$ cat src/rtl/core_status_reg.sv
// Q2A03 processor status register (P): holds C/Z/I/D/V/N, applies ALU, flag-op, pull and
// interrupt-entry updates, forms the push byte and tracks the one-instruction-delayed I mask.
module core_status_reg #(
  parameter logic RESET_I        = 1'b1,
  parameter bit   DECIMAL_ENABLE = 1'b0
) (
  input  logic       I_clock,
  input  logic       I_reset,
  input  logic       I_alu_wr,
  input  logic       I_alu_carry,
  input  logic       I_alu_overflow,
  input  logic       I_alu_sign,
  input  logic       I_alu_zero,
  input  logic [2:0] I_flag_op,
  input  logic       I_pull_wr,
  input  logic [7:0] I_pull_data,
  input  logic       I_pull_rti,
  input  logic       I_int_entry,
  input  logic       I_insn_done,
  input  logic       I_push_brk,
  output logic       O_carry,
  output logic       O_overflow,
  output logic       O_sign,
  output logic       O_zero,
  output logic       O_decimal,
  output logic       O_irq_mask,
  output logic       O_irq_mask_eff,
  output logic [7:0] O_push_data
);

  typedef enum logic [2:0] {
    OpNone = 3'd0,
    OpClc  = 3'd1,
    OpSec  = 3'd2,
    OpCli  = 3'd3,
    OpSei  = 3'd4,
    OpClv  = 3'd5,
    OpCld  = 3'd6,
    OpSed  = 3'd7
  } flag_op_e;

  logic c_q, z_q, i_q, d_q, v_q, n_q, eff_q;
  logic c_d, z_d, i_d, d_d, v_d, n_d, eff_d;
  flag_op_e flag_op;

  assign flag_op = flag_op_e'(I_flag_op);

  always_comb begin
    c_d = c_q;
    z_d = z_q;
    i_d = i_q;
    d_d = d_q;
    v_d = v_q;
    n_d = n_q;
    if (I_pull_wr) begin
      n_d = I_pull_data[7];
      v_d = I_pull_data[6];
      d_d = I_pull_data[3];
      i_d = I_pull_data[2];
      z_d = I_pull_data[1];
      c_d = I_pull_data[0];
    end else begin
      // Lowest priority first; later writes override earlier ones on the same bit.
      if (I_alu_wr) begin
        c_d = I_alu_carry;
        v_d = I_alu_overflow;
        n_d = I_alu_sign;
        z_d = I_alu_zero;
      end
      unique case (flag_op)
        OpClc:   c_d = 1'b0;
        OpSec:   c_d = 1'b1;
        OpCli:   i_d = 1'b0;
        OpSei:   i_d = 1'b1;
        OpClv:   v_d = 1'b0;
        OpCld:   d_d = 1'b0;
        OpSed:   d_d = 1'b1;
        default: ;
      endcase
      if (I_int_entry) begin
        i_d = 1'b1;
      end
    end
  end

  // Interrupt entry and RTI change the poll mask at once; otherwise it lags by one boundary.
  always_comb begin
    eff_d = eff_q;
    if (I_int_entry || (I_pull_wr && I_pull_rti)) begin
      eff_d = i_d;
    end else if (I_insn_done) begin
      eff_d = i_q;
    end
  end

  always_ff @(posedge I_clock or posedge I_reset) begin
    if (I_reset) begin
      c_q   <= 1'b0;
      z_q   <= 1'b0;
      i_q   <= RESET_I;
      d_q   <= 1'b0;
      v_q   <= 1'b0;
      n_q   <= 1'b0;
      eff_q <= RESET_I;
    end else begin
      c_q   <= c_d;
      z_q   <= z_d;
      i_q   <= i_d;
      d_q   <= d_d;
      v_q   <= v_d;
      n_q   <= n_d;
      eff_q <= eff_d;
    end
  end

  assign O_carry        = c_q;
  assign O_overflow     = v_q;
  assign O_sign         = n_q;
  assign O_zero         = z_q;
  assign O_decimal      = DECIMAL_ENABLE ? d_q : 1'b0;
  assign O_irq_mask     = i_q;
  assign O_irq_mask_eff = eff_q;
  assign O_push_data    = {n_q, v_q, 1'b1, I_push_brk, d_q, i_q, z_q, c_q};

endmodule

$ cat config.mk
export PLATFORM = ihp-sg13g2
export DESIGN_NAME = core_status_reg
export DESIGN_NICKNAME = d
export VERILOG_FILES = /design/src/rtl/core_status_reg.sv
export SDC_FILE = /design/constraint.sdc
export NUM_CORES = 1
export LEC_CHECK = 0
export BUFFER_PORTS_ARGS = -buffer_cell sg13g2_buf_2
export CAP_MARGIN = 40
export CORE_AREA = 18 18 81 84
export DETAILED_ROUTE_END_ITERATION = 8
export DIE_AREA = 0 0 99 102
export PLACE_DENSITY_LB_ADDON = 0.08
export SLEW_MARGIN = 20
export SYNTH_ARGS = -nofsm -noshare
export SYNTH_HDL_FRONTEND = slang
export SYNTH_SLANG_ARGS = --single-unit
$ cat constraint.sdc
create_clock -name I_clock -period 1.43 [get_ports I_clock]
set_clock_uncertainty 0.15 [all_clocks]
set_input_delay 0.143 -clock I_clock [delete_from_list [all_inputs] [get_ports I_clock]]
set_output_delay 0.143 -clock I_clock [all_outputs]
set_load 0.02 [all_outputs]
==> results of run 1 <==
synth_stat cells (all sizes together):
master / n
a21oi: 5
inv: 5
a22oi: 1
tielo: 1
or2: 1
nand2: 5
buf: 10
nor4: 1
nand2b: 1
o21ai: 8
nor2b: 5
dfrbpq: 7
mux2: 3
tiehi: 1
a21o: 2
a221oi: 1
and2: 1
nor3: 1
path summary, 6_finish.rpt:
kind | start | end | slack [ns] | cells past startpoint
worst max-delay path | O_irq_mask | O_irq_mask | 0.62 | 2
worst min-delay path | I_pull_data[1] | O_zero | 0.01 | 3
worst max register to register | O_overflow | O_overflow | 0.65 | 3
worst min register to register | O_irq_mask_eff | O_irq_mask_eff | 0.24 | 3
max in group asynchronous | I_reset | O_irq_mask_eff | 0.89 | 2
min in group asynchronous | I_reset | O_sign | 0.21 | 2
metal layers:
layer   part of all wire [%]  up-vias
Metal1                     -      246
Metal2                    53      183
Metal3                    46        2
Metal4                  0.14        0
Metal5                     0        -
area by class of cell:
class | count | area [um2]
Fill cell | 303 | 2918
Multi-Input combinational cell | 35 | 370.1
Sequential cell | 7 | 342.9
Timing Repair Buffer | 33 | 304.8
Clock buffer | 3 | 27.22
Inverter | 5 | 27.22
Tie cell | 2 | 14.52
Clock inverter | 1 | 5.443
placed cells by master, fill, tap and decap left out, drive strengths merged:
| cell | instances |
|---|---|
| a21o | 2 |
| a21oi | 5 |
| a221oi | 1 |
| a22oi | 1 |
| and2 | 1 |
| buf | 35 |
| dfrbpq | 7 |
| dlygate4sd3 | 1 |
| inv | 6 |
| mux2 | 3 |
| nand2 | 5 |
| nand2b | 1 |
| nor2b | 5 |
| nor3 | 1 |
| nor4 | 1 |
| o21ai | 8 |
| or2 | 1 |
| tiehi | 1 |
| tielo | 1 |
worst reg2reg max path, stage delays in order, from the launching register on:
cell and delay, ns:
sg13g2_dfrbpq_1 0.20, sg13g2_nand2b_1 0.07, sg13g2_a221oi_1 0.15, sg13g2_a21o_1 0.10
power by group:
group	total, W	switching, W	internal, W
sequential	0.000288	0.00000649	0.000282
combinational	0.000107	0.0000566	0.0000504
clock	0.0000885	0.0000448	0.0000435
total	0.000484	0.000108	0.000376
stage by stage:
stage	worst slack [ns]	util (%)	instances	hold slack, ns	area [um2]
CTS	0.6067	27.24	86	0.01195	1092
finish	0.6222	27.24	86	0.01378	1092
detailed placement	0.5425	26.02	81	0.1361	1043
floorplan	0.6503	-	59	0.09239	834.6
global placement	0.5380	26.02	81	0.1361	1043
global route	0.5605	27.24	86	0.005775	1092
sequential cells by signal (all words and copies together), names as in the netlist:
| signal | flops |
|---|---|
| O_carry | 1 |
| O_irq_mask | 1 |
| O_irq_mask_eff | 1 |
| O_overflow | 1 |
| O_sign | 1 |
| O_zero | 1 |
| d_q | 1 |
timing repair:
action,CTS,global route
hold endpoints to repair,1,0
hold buffers,1,0
setup buffers,0,0
kinds of logic after synthesis:
logic type | share of synthesized area [%]
compound gates | 20.21
buf+inv | 12.83
flops | 41.09
mux | 6.522
other cells | 1.739
simple gates | 17.61
==> qor.csv, run 1 <==
stage,metric,value,unit
run_status,result of the run,completed,
floorplanning,initial standard-cell utilization of the core,20.81,%
routing,wire length on Metal3,963,um
sta,Setup TNS Final,0,ns
routing,Avg WL per Cell,24.08,um
worst_setup_path,crit start category,flip-flop,
worst_setup_path,Worst Path Buf+Inv,2,
power_and_ir_drop,"IR drop worst, VDD",1392,uV
clocking,clock tree from TritonCTS,done,
clocking,register clock-pin slew on the reported worst setup and hold paths,0.04,ns
layout,share of final-layout standard cells stronger than drive strength 1,43.02,%
sta,ratio of final minimum period to clock period,56.49,%
place,Port Buffer Count,31,
worst_setup_path,Slowest cell on crit path,sg13g2_dfrbpq_1,
grt,Metal2 track demand over resource,7.804,%
flow_run,max-cap violations,0,
clocking,CTS buffer count,3,
sta,headroom to the max-slew limit,91.75,%
grt,grt Metal4 use,0,%
synth,leading cell types by total area after synthesis,"sg13g2_dfrbpq_1 41%, sg13g2_o21ai_1 8.7%, sg13g2_buf_1 7.8%",
power_and_ir_drop,power density over the cells,443.0,nW/um2
grt,largest net degree at the start of global routing,9,
clocking,Clock Sink Count,7,
worst_setup_path,data required time at the worst endpoint,1.14,ns
synth,Yosys top cell area share,41.09,%
place,half-perimeter wire length of the detailed placement result,1762,um
grt,number of antenna violations at the first check in global routing,0,
clocking,number of buffers on the longest clock path,2,
layout,nets,110,
routing,First-pass DRT Iterations,3,
floorplanning,Die Outline Area,10100,um2
layout,ant diodes,0,
routing,DRC marker count from the first detailed-route iteration,20,
routing,total DRC errors in the routed layout,0,
worst_setup_path,slowest cell delay on critical path,0.20,ns
worst_setup_path,arrival time worst endpoint,0.51,ns
power_and_ir_drop,leakage component of the power,183.7,nW
min_path,min-delay worst type,in -> reg,
clocking,H-tree depth,1,
floorplanning,die boundary height,102,um
sta,final setup violation count,0,
routing,number of vias per cell after detailed routing,5.012,
floorplanning,core region area,4010,um2
sta,clock period minus final worst setup slack,0.8078,ns
synth,count of distinct cell types in the synthesized netlist,21,
worst_setup_path,category of the worst setup path capture point,primary output,
worst_setup_path,class of the most critical setup path,reg -> out,
clocking,"Clk Latency, worst-skew pair",0.15,ns
routing,WL Metal2,1104,um
place,Final GP Congestion,0.4926,
routing,wire length on Metal4,3,um
clocking,buffer cell driving the clock tree root,sg13g2_buf_2,
grt,most utilized layer in the global route result,Metal2,
sta,pins over their fanout limit,0,
synth,post-synthesis average cell area,14.15,um2
sta,Max Transition Viols Final,0,
grt,global router's overall resource usage,3.066,%
routing,count of vias placed by the detailed router,431,
synth,Synthesis Warnings,1,
layout,layout-stage area growth over the synthesis result,30.87,%
sta,Achievable Freq,1238,MHz
worst_setup_path,sequence of cells on the critical path,inv_1 > buf_2,
synth,cell taking the most area after synthesis,sg13g2_dfrbpq_1,
clocking,number of gates resized after cts,0,
grt,sum of overflow across all layers after global routing,0,
floorplanning,site row count,17,
floorplanning,width of the die,99,um
synth,total standard cell area after synthesis,834.6,um2
synth,Yosys reg bits,7,
floorplanning,Tap Cells,0,
worst_setup_path,Critical Path Fanout Max,3,
routing,final wirelength,2071,um
synth,syn nets,82,
power_and_ir_drop,total power consumption of the routed design,0.0004839,W
worst_setup_path,Crit path max-delay family,flip-flops,
grt,Metal3 usage in global routing,4.757,%
sta,Final Hold Violating Endpoints,0,
sta,transition time at the pin with the least slew margin,0.2068,ns
grt,wire length of the first global-routing pass,3254,um
floorplanning,Boundary Pins,38,
grt,vias in the first global route,505,
synth,sequential fraction of the synthesis area,41.09,%
sta,setup repair after global routing missed its margin,false,
synth,number of instances in the synthesized netlist,59,
routing,Detail Route Antenna Nets,0,
Note: power is estimated with default switching activity, not from simulation.
==> inputs of run 2 (changes only) <==
--- a/config.mk
+++ b/config.mk
@@ -5,6 +5,7 @@
 export SDC_FILE = /design/constraint.sdc
 export NUM_CORES = 1
 export LEC_CHECK = 0
+export ABC_AREA = 1
 export BUFFER_PORTS_ARGS = -buffer_cell sg13g2_buf_2
 export CAP_MARGIN = 40
 export CORE_AREA = 18 18 81 84
==> constraint.sdc (replaced) <==
create_clock -name I_clock -period 0.8 [get_ports I_clock]
set_clock_uncertainty 0.15 [all_clocks]
set_input_delay 0.08 -clock I_clock [delete_from_list [all_inputs] [get_ports I_clock]]
set_output_delay 0.08 -clock I_clock [all_outputs]
set_load 0.02 [all_outputs]
==> qor.csv, run 2 <==
stage,metric,value,unit
power_and_ir_drop,leakage component of the power,170.4,nW
clocking,register clock-pin slew on the reported worst setup and hold paths,0.05,ns
grt,wire length of the first global-routing pass,3614,um
clocking,Clock Sink Count,7,
synth,list of most frequent post-synthesis cells,"15 x sg13g2_nand2_1, 15 x sg13g2_nand3_1, 9 x sg13g2_buf_1, 9 x sg13g2_inv_1, 7 x sg13g2_dfrbpq_1",
floorplanning,die boundary height,102,um
sta,setup repair after global routing missed its margin,true,
clocking,number of buffers on the longest clock path,2,
synth,Yosys top cell area share,39.29,%
grt,sum of overflow across all layers after global routing,0,
synth,sequential fraction of the synthesis area,39.29,%
routing,number of vias per cell after detailed routing,4.623,
clocking,hold bufs inserted after CTS,7,
sta,headroom to the max-slew limit,91.56,%
worst_setup_path,crit start category,flip-flop,
synth,number of instances in the synthesized netlist,73,
sta,transition time at the pin with the least slew margin,0.2117,ns
worst_setup_path,Critical Path Fanout Max,2,
run_status,failing checks,negative hold slack,
run_status,result of the run,finished with violations,
clocking,"Clk Latency, worst-skew pair",0.15,ns
grt,number of antenna violations at the first check in global routing,0,
sta,clock period minus final worst setup slack,0.7932,ns
layout,ant diodes,0,
worst_setup_path,R2R Setup Slk,0.007,ns
layout,total area of multi-input combinational cells,377.4,um2
grt,global router's overall resource usage,3.431,%
clocking,buffer cell driving the clock tree root,sg13g2_buf_2,
synth,top_reg_cell synth,sg13g2_dfrbpq_1,
sta,tightest hold margin,-0.02191,ns
sta,Setup TNS Final,0,ns
grt,vias in the first global route,580,
worst_setup_path,category of the worst setup path capture point,flip-flop,
flow_run,max-cap violations,0,
place,number of placed instances with taps included,103,
grt,largest net degree at the start of global routing,8,
synth,Yosys reg bits,7,
place,half-perimeter wire length of the detailed placement result,1971,um
clocking,CTS buffer count,3,
sta,Final Hold Violating Endpoints,1,
worst_setup_path,data required time at the worst endpoint,0.69,ns
floorplanning,Tap Cells,0,
worst_setup_path,arrival time worst endpoint,0.68,ns
layout,register area,344.7,um2
layout,nets,138,
routing,count of vias placed by the detailed router,527,
floorplanning,Boundary Pins,38,
layout,share of final-layout standard cells stronger than drive strength 1,36.84,%
sta,final setup violation count,0,
sta,pins over their fanout limit,0,
place,Port Buffer Count,31,
layout,"commonest non-fill, non-tap cell in the layout",sg13g2_buf_2,
power_and_ir_drop,part of the total power dissipated in sequential elements,57.0,%
floorplanning,core region area,4010,um2
power_and_ir_drop,Net Sw Frac,23.01,%
synth,leading cell types by total area after synthesis,"sg13g2_dfrbpq_1 39%, sg13g2_nand3_1 16%, sg13g2_nand2_1 12%",
floorplanning,site row count,17,
sta,Achievable Freq,1261,MHz
synth,post-synthesis average cell area,11.96,um2
clocking,clock tree from TritonCTS,done,
power_and_ir_drop,"IR drop worst, VDD",5120,uV
routing,final wirelength,2369,um
layout,"count of placed standard cells in the final layout, fillers left out",114,
synth,cell taking the most area after synthesis,sg13g2_dfrbpq_1,
layout,total of fill cells in the finished design,297,
sta,Max Transition Viols Final,0,
power_and_ir_drop,power dissipated by switching net loads,0.0002114,W
layout,layout-stage area growth over the synthesis result,53.01,%
layout,highest-count cells in the layout ignoring fill and taps,"33 x sg13g2_buf_2, 15 x sg13g2_nand3_1, 15 x sg13g2_nand2_1",
routing,First-pass DRT Iterations,4,
power_and_ir_drop,power density over the cells,687.9,nW/um2
floorplanning,initial standard-cell utilization of the core,21.76,%
routing,total DRC errors in the routed layout,0,
sta,ratio of final minimum period to clock period,99.15,%
worst_setup_path,class of the most critical setup path,reg -> reg,
synth,syn nets,96,
power_and_ir_drop,Comb pwr share,25.8,%
synth,total standard cell area after synthesis,872.7,um2
power_and_ir_drop,share of total power in the clock network,17.3,%
place,Final GP Congestion,0.5344,
routing,DRC marker count from the first detailed-route iteration,10,
floorplanning,Die Outline Area,10100,um2
min_path,min-delay worst type,in -> reg,
synth,count of distinct cell types in the synthesized netlist,17,
synth,Synthesis Warnings,1,
routing,Avg WL per Cell,20.78,um
routing,Detail Route Antenna Nets,0,
clocking,H-tree depth,1,
floorplanning,width of the die,99,um
power_and_ir_drop,Int Pwr,0.0007070,W
run 2: cell types whose count changed after synthesis, moves of 3 or more:
cell            previous run  this run
sg13g2_nand3_1             0        15
sg13g2_nand2_1             4        15
sg13g2_o21ai_1             8         1
sg13g2_inv_1               5         9
sg13g2_mux2_1              3         0
sg13g2_nor2_1              0         3
sg13g2_nor2b_1             4         1
run 2: kinds of logic (layout without fill, tap and decap cells):
group / after synthesis / count (layout) / synth area share [%]
other: 2 / 2 / 1.663
and+or+nand+nor: 39 / 39 / 37.01
DFF: 7 / 7 / 39.29
buffers and inverters: 20 / 61 / 16.63
AOI/OAI and AO/OA: 5 / 5 / 5.401
run 2: repair_timing:
item	in CTS	in global routing
cloned	0	0
pin swaps	1	3
setup buffers	0	0
gates resized for setup	0	7
setup endpoints to repair	3	3
hold endpoints to repair	5	1
run 2: power by group through the flow:
stage / logic, W / clock network (W) / registers, W
2_1_floorplan: 0.000104 / 0 / 0.000534
3_3_place_gp: 0.000200 / 0 / 0.000525
3_5_place_dp: 0.000200 / 0 / 0.000527
4_1_cts: 0.000221 / 0.000165 / 0.000521
5_1_grt: 0.000262 / 0.000184 / 0.000525
6_report: 0.000237 / 0.000159 / 0.000523
run 2: path summary, 6_finish.rpt:
path                                  endpoint           start  depth (start not counted)
worst max register to register  O_irq_mask_eff      O_irq_mask                          6
worst max-delay path            O_irq_mask_eff      O_irq_mask                          6
max in group asynchronous              O_carry         I_reset                          2
worst min register to register  O_irq_mask_eff  O_irq_mask_eff                          2
worst min-delay path                O_irq_mask  I_pull_data[2]                          3
min in group asynchronous           O_irq_mask         I_reset                          2
run 2: critical path, cell delays in order, from the launching register on:
cell             delay [ns]
sg13g2_dfrbpq_2        0.20
sg13g2_nor2_2          0.03
sg13g2_nor2_2          0.05
sg13g2_nand3_1         0.11
sg13g2_nand3_1         0.06
sg13g2_nand2_1         0.05
sg13g2_nand2_1         0.03
run 2: stage by stage:
step / power, W / hold WS [ns] / util (%) / cell area, um2 / worst slack (ns)
finish: 0.0009186 / -0.02191 / 33.30 / 1335 / 0.006814
global route: 0.0009712 / -0.02929 / 33.30 / 1335 / -0.06187
CTS: 0.0009073 / -0.02624 / 31.95 / 1281 / -0.005064
detailed placement: 0.0007266 / 0.01008 / 28.28 / 1134 / -0.03688
global placement: 0.0007251 / 0.01008 / 28.28 / 1134 / -0.02194
floorplan: 0.0006388 / 0.06088 / - / 872.7 / 0.0001084
run 2: metal layers:
metal	global-route usage (%)	vias to the layer above	wire length [um]
Metal2	7.992	220	1348
Metal1	-	305	-
Metal3	5.909	2	1015
Metal5	0	-	0
Metal4	0	0	5
run 2: area by class of cell:
cell class                      instances  area share (%)
Clock inverter                          1          0.4076
Clock buffer                            3           2.038
Tie cell                                2           1.087
Multi-Input combinational cell         44           28.26
Sequential cell                         7           25.82
Timing Repair Buffer                   47           38.04
Inverter                               10           4.348
